### src/rtl/timer_sched_pkg.sv
// Shared types and defaults for the timer scheduler and its round-robin arbiter.
package timer_sched_pkg;

  typedef enum logic [2:0] {
    IDLE,
    LAUNCH,
    WAIT,
    DONE_ST,
    ERR_ST
  } state_t;

  localparam int NREQ_DEF    = 4;
  localparam int TIMEOUT_DEF = 260;

endpackage

### src/rtl/rr_arbiter.sv
// Combinational round-robin pick: first set req bit searching upward from ptr+1, wrapping.
// Zero latency; no backpressure, valid is low when nothing requests.
module rr_arbiter #(
  parameter int NREQ = 4
) (
  input  logic [NREQ-1:0]         req,
  input  logic [$clog2(NREQ)-1:0] ptr,
  output logic [NREQ-1:0]         winner,
  output logic                    valid
);

  localparam int PW = $clog2(NREQ);

  logic [PW-1:0] idx;

  always_comb begin
    winner = '0;
    valid  = 1'b0;
    idx    = '0;
    // Offsets start at 1 so the last winner is visited last.
    for (int i = 1; i <= NREQ; i++) begin
      idx = PW'((int'(ptr) + i) % NREQ);
      if (!valid && req[idx]) begin
        winner[idx] = 1'b1;
        valid       = 1'b1;
      end
    end
  end

endmodule

### src/rtl/timer_scheduler.sv
// Shares one single-shot timer among NREQ requesters; grant one, pulse START, wait READY or watchdog.
// Grant one cycle after REQ seen in IDLE; later requests wait while BUSY (no preemption).
module timer_scheduler
  import timer_sched_pkg::*;
#(
  parameter int NREQ    = NREQ_DEF,
  parameter int TIMEOUT = TIMEOUT_DEF
) (
  input  logic            CLK,
  input  logic            RESET,
  input  logic [NREQ-1:0] REQ,
  output logic [NREQ-1:0] GNT,
  output logic [NREQ-1:0] DONE,
  output logic            ERR,
  output logic            BUSY,
  output logic            TMR_START,
  input  logic            TMR_READY
);

  localparam int PW = $clog2(NREQ);
  localparam int CW = $clog2(TIMEOUT);

  state_t        state, state_n;
  logic [PW-1:0] ptr, ptr_n;
  logic [PW-1:0] g, g_n;
  logic [CW-1:0] cnt, cnt_n;
  logic          live, live_n;

  logic [NREQ-1:0] win_oh;
  logic            win_vld;
  logic [PW-1:0]   win_idx;
  logic [NREQ-1:0] gnt_oh;

  rr_arbiter #(.NREQ(NREQ)) u_arb (
    .req    (REQ),
    .ptr    (ptr),
    .winner (win_oh),
    .valid  (win_vld)
  );

  always_comb begin
    win_idx = '0;
    for (int i = 0; i < NREQ; i++) begin
      if (win_oh[i]) win_idx = PW'(i);
    end
  end

  assign gnt_oh = {{(NREQ-1){1'b0}}, 1'b1} << g;

  always_ff @(posedge CLK) begin
    if (RESET) begin
      state <= IDLE;
      ptr   <= PW'(NREQ - 1);
      g     <= '0;
      cnt   <= '0;
      live  <= 1'b0;
    end else begin
      state <= state_n;
      ptr   <= ptr_n;
      g     <= g_n;
      cnt   <= cnt_n;
      live  <= live_n;
    end
  end

  // live tracks whether the granted requester kept REQ up; a drop suppresses DONE
  // without putting REQ on a combinational path to the outputs.
  always_comb begin
    state_n   = state;
    ptr_n     = ptr;
    g_n       = g;
    cnt_n     = cnt;
    live_n    = live;
    GNT       = '0;
    DONE      = '0;
    ERR       = 1'b0;
    TMR_START = 1'b0;
    BUSY      = (state != IDLE);
    case (state)
      IDLE: begin
        if (win_vld) begin
          g_n     = win_idx;
          live_n  = 1'b1;
          state_n = LAUNCH;
        end
      end
      LAUNCH: begin
        GNT       = gnt_oh;
        TMR_START = 1'b1;
        cnt_n     = '0;
        live_n    = live & REQ[g];
        state_n   = WAIT;
      end
      WAIT: begin
        GNT    = gnt_oh;
        live_n = live & REQ[g];
        if (TMR_READY) begin
          state_n = DONE_ST;
        end else if (cnt == CW'(TIMEOUT - 1)) begin
          state_n = ERR_ST;
        end else begin
          cnt_n = cnt + 1'b1;
        end
      end
      DONE_ST: begin
        GNT     = gnt_oh;
        if (live) DONE = gnt_oh;
        ptr_n   = g;
        state_n = IDLE;
      end
      ERR_ST: begin
        GNT     = gnt_oh;
        ERR     = 1'b1;
        ptr_n   = g;
        state_n = IDLE;
      end
      default: state_n = IDLE;
    endcase
  end

endmodule

### config.mk
export PLATFORM = asap7
export DESIGN_NAME = timer_scheduler
export DESIGN_NICKNAME = d
export VERILOG_FILES = /design/src/rtl/timer_sched_pkg.sv /design/src/rtl/rr_arbiter.sv /design/src/rtl/timer_scheduler.sv
export SDC_FILE = /design/constraint.sdc
export NUM_CORES = 1
export LEC_CHECK = 0
export BUFFER_PORTS_ARGS = -buffer_cell BUFx2_ASAP7_75t_R
export CAP_MARGIN = 20
export CORE_MARGIN = 1
export CORE_UTILIZATION = 30
export CORNER = BC
export CTS_BUF_LIST = BUFx4_ASAP7_75t_R BUFx8_ASAP7_75t_R
export DETAILED_ROUTE_END_ITERATION = 7
export GPL_ROUTABILITY_DRIVEN = 0
export REMOVE_ABC_BUFFERS = 1
export SLEW_MARGIN = 30
export SYNTH_ARGS = -nofsm -noshare
export SYNTH_HDL_FRONTEND = slang
export SYNTH_HIERARCHICAL = 1
export SYNTH_MINIMUM_KEEP_SIZE = 0
export SYNTH_SLANG_ARGS = --single-unit
### constraint.sdc
# times in ps, capacitances in fF
create_clock -name CLK -period 250 [get_ports CLK]
set_clock_uncertainty 10 [all_clocks]
set_input_delay 37.5 -clock CLK [delete_from_list [all_inputs] [get_ports CLK]]
set_output_delay 37.5 -clock CLK [all_outputs]
set_load 0.5 [all_outputs]
Yosys cells after proc, flatten, opt, wreduce, memory -nomap -nowiden
Index checks and enable logic that the tools add are counted.
{ "word_totals": {"ff_bits": 17, "in_bits": 7} }
{ "classes": {"n_addsub": 5, "magnitude_cmp": 9, "eq_ne": 9, "n_shift": 1, "mux": 43, "n_bitwise": 4, "n_reduce_logical": 21} }
{ "ops": {"columns": ["op", "count"], "rows": [
  ["4-bit two-way mux", 7],
  ["9-bit two-way mux", 2],
  ["9-bit case mux with 2 select lines", 1],
  ["1-bit two-way mux", 17],
  ["2-bit by 3-bit less-than comparator with 1-bit output (second input constant)", 5],
  ["4-bit bitwise OR", 3],
  ["1-bit binary-select mux with 2-bit select", 5],
  ["9-bit by 1-bit adder with 9-bit output (second input constant)", 1],
  ["9-bit equality test (second input constant)", 1],
  ["3-bit two-way mux", 3],
  ["3-bit case mux with 3 select lines", 1],
  ["1-bit demux with 2-bit select", 4],
  ["2-bit by 1-bit >= comparator with 1-bit output (second input constant)", 4],
  ["1-bit logical AND", 7],
  ["3-bit by 2-bit equality test with 1-bit output (second input constant)", 2],
  ["2-bit AND reduction", 3],
  ["2-bit by 1-bit adder with 2-bit output (second input constant)", 2],
  ["2-bit adder (second input constant)", 2],
  ["2-bit two-way mux", 2],
  ["2-bit != test (second input constant)", 2],
  ["2-bit nonzero test", 2],
  ["2-bit OR reduction", 2],
  ["4-bit OR reduction", 1],
  ["1-bit by 2-bit << shifter with 4-bit output (first input constant)", 1],
  ["10 further kinds", 12]
]} }

Longest topological paths before layout
Gate-level depths: netlist of the first run.
{ "depth": {"word_depth": 16, "ltp_mapped": 7, "mapped_depth_nobuf": 6} }

Cells and area by module
Netlist of the first run, hierarchy kept.
{ "modules_own_cells": {"columns": ["mod", "n_inst", "cells_each", "area_each_um2", "seq_area_each_um2"], "rows": [
  ["timer_scheduler", 1, 141, 15.688, 4.957],
  ["rr_arbiter", 1, 23, 2.245, 0.000]
]} }

Least setup slack after synthesis of the first run
No wires, ideal clock.
{ "synth_timing": {"path_type": "register -> register", "startpoint": "register cnt[2]", "endpoint": "register cnt[8]", "arrival_time_ps": 163.2, "required_ps": 225.0, "slack_ps": 61.8, "path_stages_with_launch": 7, "path_buffers": 1, "period_less_slack_ps": 188.2, "cell_sequence": "DFFHQNx1 > AND3x1 > AND5x1 > OA21x2 > BUFx6f > AO221x1 > AND2x2"} }
{ "synth_between": {"elab_chain_cells": 4, "word_cells_on_any_way": 7, "cone_classes": "add/sub (1); eq/ne (2); mux (3); reduce/logical (1)"} }
{ "synth_rtl": {"columns": ["item", "line_no", "text"], "rows": [
  ["start, declared", "timer_scheduler.sv:26", "logic [CW-1:0] cnt, cnt_n;"],
  ["start signal, assigned", "timer_scheduler.sv:61", "cnt <= cnt_n;"],
  ["9-bit by 1-bit adder with 9-bit output", "timer_scheduler.sv:102", "cnt_n = cnt + 1'b1;"],
  ["9-bit two-way mux", "timer_scheduler.sv:99", "end else if (cnt == CW'(TIMEOUT - 1)) begin"],
  ["9-bit two-way mux", "timer_scheduler.sv:97", "if (TMR_READY) begin"],
  ["9-bit case mux with 2 select lines", "timer_scheduler.sv:79", "case (state)"]
]} }
Several ways; a longest one is shown, not always the timed one. The select of a mux whose other input is x is not followed.
A chain may end at the register's enable or synchronous reset.

Worst setup path after layout of the first run
{ "layout_timing": {"startpoint": "register state[0]", "endpoint": "output port GNT[3]"} }
{ "layout_between": {"elab_chain_cells": 3, "word_cells_on_any_way": 6, "cone_classes": "eq/ne (4); mux (1); reduce/logical (1)"} }
{ "layout_rtl": {"columns": ["item", "line_no", "text"], "rows": [
  ["start, declared", "timer_scheduler.sv:23", "state_t state, state_n;"],
  ["start signal, assigned", "timer_scheduler.sv:58", "state <= state_n;"],
  ["3-bit by 2-bit equality test with 1-bit output, or another cell as far along", "timer_scheduler.sv:79", null],
  ["4-bit OR reduction (no source line) *", null, null],
  ["4-bit two-way mux *", "timer_scheduler.sv:79", null],
  ["end, declared", "timer_scheduler.sv:12", "output logic [NREQ-1:0] GNT,"]
]} }
Mark *: on every way between the ends. The rest lies on a longest branch, timed or not.

==> summary.md, run 1 <==
| Metric | Value |
|---|---|
| Worst slack at placement | roughly 59 ps |
| Kind of cell adding the most delay to the critical path | flip-flops |
| Max Root-Sink Buffers | 2 |
| Routed WL per cell | approximately 1.4 µm |
| Number of buffers and inverters on the critical path | 1 |
| Net switching power figure | roughly 100 µW |
| Yosys warning total | 33 |
| Total die area | between 90 and 100 µm² |
| Largest net degree at the start of global routing | 14 |
| Highest net fanout along the worst path | 9 |
| Proportion of layout cells with a drive suffix above 1 | 30.8% |
| Fraction of power consumed by sequential logic | between 40% and 50% |
| DRC violation count after routing | 0 |
| Clock buffers created by TritonCTS | 3 |
| Area Overhead vs Synth | 12.9% |
| Maximum ir drop on the vdd rail | 2.30 mV |
| Switching Share | approximately a third |
| Initial detailed-routing violation count | 25 |
| Fraction of the cycle the final worst path needs | 92.4% |
| Post-placement cell count | 224 |
| H-tree Lvls | 1 |
| Starting density of the core | about 30% |
| Clock-pin transition on the worst setup and hold timing paths | ~15 ps |
| Routed wire length on M3 | 143 µm |
| Die boundary width | 9.65 µm |
| Pins Over Slew Limit | 0 |
| Data required, critical path | slightly above 200 ps |
| Result of the run | finished, final reports clean |
| Max cap viols | 0 |
| Mean Syn Cell Area | 0.110 µm² |
| Hold Slack | between 4 and 5 ps |
| Static leakage | 12.0 nW |
| Sum of routed wire segments on M2 | 133 µm |
| Hold Violations, Final | 0 |
| Cell internal power dissipation | between 200 and 250 µW |
| Element type at the critical path end | output port |
| Clock latency on the worst-skew pair | about 38 ps |
| Category of the critical setup timing path | register to output port |
| Net total in the final layout | 180 |
| Filler cell count | a little under 300 |
| Final number of setup-violating endpoints | 0 |
| Io pins | 18 |
| First-pass GRT wire length | between 500 and 600 µm |
| Vias/cell | just under 6 |
| Class of the tightest hold or removal check | primary input to register |
| Vias in the first global route | 1241 |
| Setup Fix Bufs, Post-CTS | 0 |
| Core Footprint | between 50 and 60 µm² |
| CP Launch Type | register |
| Remaining antenna violation count | 0 |
| DR pass1 iterations | 3 |
| Critical path cell sequence | NAND2x1 -> XNOR2x2 -> AND3x1 -> BUFx2 |
| Worst slew pin tran | roughly 65 ps |
| Non-filler instance count after layout | roughly 230 |
| Number of gates given a new drive strength after cts | 0 |
| Max_slew headroom | between 70% and 80% |
| Clock share of power | 23.2% |
| Post-route worst setup slack | approximately 19 ps |
| Comb pwr share | about a third |
| CP max-delay cell | DFFHQNx1_ASAP7_75t_R |
| Clock Tree Root | BUFx4_ASAP7_75t_R |
| Wirelength, routed | between 300 and 400 µm |
| Number of port buffers | 17 |
| Number of vias in the routed layout | about 1300 |
| Shortest clock period the worst path allows after layout | ~230 ps |
| Gate count of the mapped netlist | between 150 and 200 |
| RSZ-0062 raised after global routing | no |
| Final Total Pwr | 309 µW |
| Detailed placer's ending HPWL | 233 µm |
| Maximum clock frequency | 4330 MHz |
| CTS tree | built |
| Number of placement rows | 28 |
| Ratio of total power to cell area | 15600 nW/µm² |
| Cts hold-fix bufs | 0 |
| Total Routing Usage GR | 4.21% |
| Setup total negative slack | 0 ps |
| Die boundary height | between 9 and 10 µm |
| GRT overflow | 0 |
| Sinks on the clock net | 17 |
| Cell area after synthesis | around 18 µm² |
| Worst path max stage delay | 59 ps |
| Data arrival, critical path | between 150 and 200 ps |
| Antenna diode instance count | 0 |
| M4 wire len | about 16 µm |
## power by group through the flow
stage	Sequential, mW	Combinational [mW]	Clock, mW
global placement	0.134	0.107	0
floorplan	0.132	0.0858	0
detailed placement	0.134	0.106	0
CTS	0.130	0.107	0.0729
finish	0.130	0.107	0.0719
global route	0.131	0.112	0.0751
## final timing paths
check | end | slack, ps | cells after the start | startpoint
worst max-delay path | GNT[3] | 19 | 4 | state[0]$_SDFFE_PP0P_
worst min-delay path | live$_SDFFE_PP0P_ | 4 | 2 | RESET
worst max register to register | cnt[8]$_SDFFE_PP0P_ | 63 | 5 | cnt[2]$_SDFFE_PP0P_
worst min register to register | ptr[1]$_SDFFE_PP1P_ | 38 | 2 | ptr[1]$_SDFFE_PP1P_
## flip-flops by register name (all words and copies together), names as in the netlist
| register | count |
|---|---|
| cnt | 9 |
| g | 2 |
| live | 1 |
| ptr | 2 |
| state | 3 |
## layout make-up
cell class | instances | area (µm²) | area share (%)
Clock buffer | 4 | 0.408 | 2.06
Inverter | 28 | 1.28 | 6.47
Multi-Input combinational cell | 106 | 10.3 | 52.0
Sequential cell | 17 | 4.96 | 25.0
Tap cell | 56 | 1.63 | 8.24
Timing Repair Buffer | 17 | 1.24 | 6.25
## cell usage in the layout (no fill, tap or decap), types with 4 or more instances in the layout
master / count
OR3x1_ASAP7_75t_R: 6
OA21x2_ASAP7_75t_R: 9
AOI21x1_ASAP7_75t_R: 5
AND4x1_ASAP7_75t_R: 5
DFFHQNx1_ASAP7_75t_R: 17
OR2x2_ASAP7_75t_R: 7
INVx1_ASAP7_75t_R: 25
BUFx4_ASAP7_75t_R: 4
AND3x1_ASAP7_75t_R: 15
NAND2x1_ASAP7_75t_R: 10
AO21x1_ASAP7_75t_R: 16
AND2x2_ASAP7_75t_R: 9
NOR2x1_ASAP7_75t_R: 5
BUFx2_ASAP7_75t_R: 17
AO32x1_ASAP7_75t_R: 4
## layer usage
metal / vias to the layer above / GRT usage (%) / part of all wire [%]
M7: - / 0 / 0
M6: 0 / 0 / 0
M5: 0 / 2.27 / 4.5
M4: 17 / 0.590 / 5.2
M3: 55 / 7.89 / 46
M2: 698 / 9.80 / 43
M1: 568 / - / -
## metrics by stage
stage	instance area, µm²	util, %
finish	19.8	34.4
CTS	19.8	34.4
global route	19.8	34.4
detailed placement	19.4	33.7
floorplan	16.5	-
global placement	19.4	33.7
Note: power is estimated with default switching activity, not from simulation.
==> run 2, diff against run 1 <==
Settings changed: SLEW_MARGIN 30 to 25, SYNTH_HIERARCHICAL 1 to not set, SYNTH_MINIMUM_KEEP_SIZE 0 to not set.
==> summary.md, run 2 <==
| Metric | Value |
|---|---|
| Clock buffers created by TritonCTS | 3 |
| Setup total negative slack | 0 ps |
| Clock Tree Root | BUFx4_ASAP7_75t_R |
| Post-route standard cell area excluding fillers | 19.7 µm² |
| Number of buffers and inverters on the critical path | 1 |
| Final Total Pwr | roughly 350 µW |
| Setup slack of the worst register-to-register path | around 48 ps |
| H-tree Lvls | 1 |
| Largest register FFs | 9 |
| Core Footprint | around 54 µm² |
| Element type at the critical path end | output port |
| Clock latency on the worst-skew pair | between 30 and 40 ps |
| Highest net fanout along the worst path | 7 |
| Max cap viols | 0 |
| Pins Over Slew Limit | 0 |
| Ys async rst share | 0% |
| Antenna diode instance count | 0 |
| Final number of setup-violating endpoints | 0 |
| CP Launch Type | register |
| Yosys warning total | 1 |
| Starting density of the core | 30.9% |
| Vias/cell | 6.11 |
| Max Root-Sink Buffers | 2 |
| Worst slack at placement | 37.2 ps |
| Endpoint, Worst Hold | g[0]$_SDFFE_PP0P_ |
| Critical path cell sequence | OR3x4 -> OAI21x1 -> AO21x2 -> AND3x1 -> BUFx2 |
| Remaining antenna violation count | 0 |
| Clock share of power | 20.7% |
| Cell internal power dissipation | 226 µW |
| Class of the tightest hold or removal check | primary input to register |
| Share of the yosys chip area belonging to registers | approximately 30% |
| Comb pwr share | 38.7% |
| Sinks on the clock net | 17 |
| CP max-delay cell | DFFHQNx2_ASAP7_75t_R |
| DRC violation count after routing | 0 |
| Register Area | around 5 µm² |
| RSZ-0062 raised after global routing | no |
| Area Overhead vs Synth | 18.2% |
| Worst path max stage delay | roughly 57 ps |
| Category of the critical setup timing path | register to output port |
| Filler cell count | 262 |
| Worst reg2reg path depth | 6 |
| Most frequent standard cell in the layout excluding fill and tap cells | INVx1_ASAP7_75t_R |
| CTS tree | built |
| Multi-input gate area in the final layout | roughly 9.8 µm² |
| Vias in the first global route | 1256 |
| Number of vias in the routed layout | ~1300 |
| Maximum clock frequency | 4090 MHz |
| Cts hold-fix bufs | 0 |
| Result of the run | finished, final reports clean |
| Worst min-delay path startpoint | RESET |
| Worst r2r src | state[2]$_SDFFE_PP0P_ |
| Max_slew headroom | between 70% and 80% |
| Largest Register | cnt |
| GRT overflow | 0 |
| Largest net degree at the start of global routing | 13 |
| List of most frequent post-synthesis cells | 24 x INVx1_ASAP7_75t_R, 17 x AND3x1_ASAP7_75t_R, 17 x DFFHQNx1_ASAP7_75t_R |
| Worst hold path depth | 2 |
| Die boundary width | roughly 9.5 µm |
| Fraction of the cycle the final worst path needs | 97.7% |
| Io pins | 18 |
| Initial detailed-routing violation count | 31 |
| Worst slew pin tran | a little under 70 ps |
| Data arrival, critical path | slightly below 200 ps |
| Library cell with the largest summed area after synthesis | DFFHQNx1_ASAP7_75t_R |
| Cell count along the critical path | 5 |
| Ratio of total power to cell area | around 18000 nW/µm² |
| Post-route worst setup slack | 5.68 ps |
| Shortest clock period the worst path allows after layout | roughly 240 ps |
| Post-Place Cell Area | ~19 µm² |
| Static leakage | 12.2 nW |
| Proportion of layout cells with a drive suffix above 1 | between 40% and 50% |
| Post-layout util | between 30% and 40% |
| Clock-pin transition on the worst setup and hold timing paths | 15 ps |
| Detailed placer's ending HPWL | 268 µm |
| Wirelength, routed | 335 µm |
| Net total in the final layout | roughly 170 |
| DR pass1 iterations | 3 |
| Commonest non-fill, non-tap cells in the layout | 24 x INVx1_ASAP7_75t_R, 17 x AND3x1_ASAP7_75t_R, 17 x BUFx2_ASAP7_75t_R |
| Hold Violations, Final | 0 |
| Regs by FF count | cnt: 9 flops, state: 3 flops |
| Data required, critical path | a little over 200 ps |
| Maximum ir drop on the vdd rail | approximately 3 mV |
| Switching Share | approximately a third |
| Die boundary height | 9.46 µm |
| Count of different cell masters after synthesis | 31 |
| Number of port buffers | 17 |
| Mean Syn Cell Area | 0.119 µm² |
| First-pass GRT wire length | between 500 and 600 µm |
| Leading register cell type out of synthesis | DFFHQNx1_ASAP7_75t_R |
| Fraction of power consumed by sequential logic | about two fifths |
| Total Routing Usage GR | under 10% |
| Number of placement rows | 27 |
| Area share of the leading cell type in the synthesized netlist | between 20% and 30% |
| Largest cells by area after synthesis | DFFHQNx1_ASAP7_75t_R 30%, AND3x1_ASAP7_75t_R 8.9%, AO21x1_ASAP7_75t_R 6.3% |
| Kind of cell adding the most delay to the critical path | simple AND/OR/NAND/NOR gates |
| Register bit total from synthesis | 17 |
| Gate count of the mapped netlist | 140 |
| Total die area | 89.4 µm² |
| Most repeated cell in the gate-level netlist after synthesis | INVx1_ASAP7_75t_R |
| Routed WL per cell | 1.57 µm |
| Net switching power figure | 119 µW |
| Cell area after synthesis | between 15 and 20 µm² |
| Critical R2R Capture | cnt[7]$_SDFFE_PP0P_ |
==> run 2: stage by stage <==
stage          cells  hold slack, ps
6_report         214            1.42
5_1_grt          214            1.12
3_5_place_dp     207            32.9
3_3_place_gp     207            32.8
2_1_floorplan    135            22.8
4_1_cts          212           0.930
==> run 2: how the worst max path moves through the flow <==
stage                                from             endpoint  slack, ps
floorplan           state[0]$_SDFFE_PP0P_               GNT[0]         43
global placement    state[2]$_SDFFE_PP0P_  cnt[7]$_SDFFE_PP0P_         40
CTS                 state[2]$_SDFFE_PP0P_               GNT[1]        0.7
finish              state[2]$_SDFFE_PP0P_               GNT[0]          6
detailed placement  state[2]$_SDFFE_PP0P_  cnt[7]$_SDFFE_PP0P_         37
global route        state[2]$_SDFFE_PP0P_               GNT[1]        0.2
==> run 2: cells by family (layout without fill, tap and decap cells) <==
| kind of cell | after synthesis | in the layout | share of synthesized area, % |
|---|---|---|---|
| simple gates | 49 | 49 | 28.7 |
| buf+inv | 32 | 52 | 11.5 |
| flops | 17 | 17 | 29.7 |
| xor+xnor | 2 | 2 | 1.92 |
| compound gates | 40 | 40 | 28.1 |
==> run 2: area by class of cell <==
type,instances,area share (%)
well taps,54,7.99
repair buffers,21,8.06
inverters,27,6.80
clock buffers,4,2.07
multi-input cells,91,49.8
flip-flops and latches,17,25.3
==> run 2: timing repair <==
action,in CTS,in global routing
setup buffers,1,2
gates resized for setup,2,1
setup endpoints to repair,4,4
==> run 2: metal layers <==
layer	track usage (%)	wire, µm
M5	0.145	2
M2	10.1	129
M4	2.64	31
M3	9.88	172
M7	0	0
M6	0	0
==> run 2: power by group through the flow <==
stage / logic [mW] / clock network [mW] / registers, mW
final: 0.134 / 0.0717 / 0.140
after global routing: 0.140 / 0.0758 / 0.141
after CTS: 0.132 / 0.0733 / 0.140
after detailed placement: 0.128 / 0 / 0.145
after global placement: 0.126 / 0 / 0.144
after floorplan: 0.0972 / 0 / 0.146
==> run 3, diff against run 2 <==
Settings changed: PLACE_DENSITY_LB_ADDON set to 0.3, SYNTH_HIERARCHICAL set to 1, SYNTH_MINIMUM_KEEP_SIZE set to 0.
==> summary.md, run 3 (synthesis results as in run 1) <==
| Metric | Value |
|---|---|
| Maximum ir drop on the vdd rail | 2.49 mV |
| Regs by FF count | cnt: 9 flops, state: 3 flops |
| Routed WL per cell | between 1 and 1.5 µm |
| Category of the critical setup timing path | register to output port |
| Die boundary width | slightly below 10 µm |
| Clock-pin transition on the worst setup and hold timing paths | 16 ps |
| Worst reg2reg path depth | 5 |
| Total die area | around 93 µm² |
| Sinks on the clock net | 17 |
| Post-route standard cell area excluding fillers | about 20 µm² |
| Number of vias in the routed layout | 1312 |
| Element type at the critical path end | output port |
| Die boundary height | 9.65 µm |
| H-tree Lvls | 1 |
| Wirelength, routed | slightly above 300 µm |
| Number of port buffers | 17 |
| Hold Violations, Final | 0 |
| Shortest clock period the worst path allows after layout | around 230 ps |
| Number of gates given a new drive strength after cts | 0 |
| Setup total negative slack | 0 ps |
| Most frequent standard cell in the layout excluding fill and tap cells | INVx1_ASAP7_75t_R |
| RSZ-0062 raised after global routing | no |
| Total Routing Usage GR | 4.31% |
| Detailed placer's ending HPWL | about 250 µm |
| Fraction of the cycle the final worst path needs | 92.0% |
| Clock latency on the worst-skew pair | around 38 ps |
| Pins Over Slew Limit | 0 |
| Final number of setup-violating endpoints | 0 |
| Clock Tree Root | BUFx4_ASAP7_75t_R |
| Cts hold-fix bufs | 0 |
| Net total in the final layout | 180 |
| Vias in the first global route | ~1300 |
| CP Launch Type | register |
| Io pins | 18 |
| Static leakage | roughly 12 nW |
| Setup Fix Bufs, Post-CTS | 0 |
| Maximum clock frequency | 4350 MHz |
| GRT overflow | 0 |
| Worst slew pin tran | 64.8 ps |
| Result of the run | finished, final reports clean |
| Max Root-Sink Buffers | 2 |
| Area Overhead vs Synth | 12.6% |
| Number of placement rows | 28 |
| Worst hold path depth | 2 |
| Starting density of the core | a little under a third |
| Highest net fanout along the worst path | 9 |
| Data arrival, critical path | ~180 ps |
| Largest register FFs | 9 |
| Ratio of total power to cell area | 15200 nW/µm² |
| Initial detailed-routing violation count | 25 |
| First-pass GRT wire length | ~500 µm |
| DRC violation count after routing | 0 |
| Remaining antenna violation count | 0 |
| Core Footprint | between 50 and 60 µm² |
| Vias/cell | 5.75 |
| Class of the tightest hold or removal check | primary input to register |
| Commonest non-fill, non-tap cells in the layout | 25 x INVx1_ASAP7_75t_R, 17 x DFFHQNx1_ASAP7_75t_R, 17 x BUFx2_ASAP7_75t_R |
| Max_slew headroom | between 70% and 80% |
| CTS tree | built |
| Proportion of layout cells with a drive suffix above 1 | 30.8% |
| Antenna diode instance count | 0 |
| DR pass1 iterations | 3 |
| Max cap viols | 0 |
| Data required, critical path | ~200 ps |
| Post-Place Cell Area | approximately 20 µm² |
| Largest net degree at the start of global routing | 14 |
| Largest Register | cnt |
| Clock buffers created by TritonCTS | 3 |
run 3: cell count changes in the layout (fill, tap and decap cells not counted), sizes merged, moves of 3 or more:
| cell | delta |
|---|---|
| OR2 | +5 |
| BUF | -5 |
| AO21 | +3 |
| AND3 | -3 |
| AO32 | +4 |
| AND2 | +5 |
| OA211 | -6 |
| NOR2 | +4 |
| AOI21 | +5 |
run 3: power breakdown:
part           internal [mW]  switching (mW)  total (mW)
logic                 0.0520          0.0547       0.107
clock network         0.0301          0.0342      0.0644
registers              0.116          0.0146       0.130
total                  0.198           0.104       0.301
run 3: cell type report:
cell class,instances,area [µm²]
fillers,308,37.8
multi-input cells,106,10.3
flip-flops and latches,17,4.96
well taps,56,1.63
inverters,28,1.28
repair buffers,17,1.24
clock buffers,3,0.306
clock inverters,1,0.0583
run 3: critical path, cell delays in order, from the launching register on:
cell                  delay (ps)
DFFHQNx1_ASAP7_75t_R          59
NAND2x1_ASAP7_75t_R           25
XNOR2x2_ASAP7_75t_R           28
AND3x1_ASAP7_75t_R            18
BUFx2_ASAP7_75t_R             13
run 3: layer usage:
| metal | wire length, µm | GRT usage (%) | vias to the layer above |
|---|---|---|---|
| M7 | 0 | 0 | - |
| M6 | 0 | 0 | 0 |
| M5 | 5 | 0.710 | 0 |
| M4 | 25 | 1.95 | 9 |
| M3 | 155 | 9.08 | 47 |
| M2 | 124 | 9.05 | 688 |
| M1 | - | - | 568 |
run 3: worst paths after layout:
check,startpoint,end,slack [ps]
max,state[0]$_SDFFE_PP0P_,GNT[1],20
min,RESET,live$_SDFFE_PP0P_,4
max reg2reg,state[2]$_SDFFE_PP0P_,cnt[1]$_SDFFE_PP0P_,61
min reg2reg,ptr[1]$_SDFFE_PP1P_,ptr[1]$_SDFFE_PP1P_,38
run 3: metrics by stage:
stage	hold slack [ps]	total power [mW]	util (%)	worst slack, ps	cells
after floorplan	22.2	0.218	-	64.8	151
after global placement	37.3	0.241	33.7	58.9	224
after detailed placement	37.4	0.241	33.7	57.2	224
after CTS	5.11	0.304	34.4	19.6	228
after global routing	4.98	0.312	34.4	15.2	228
final	4.18	0.301	34.4	19.9	228
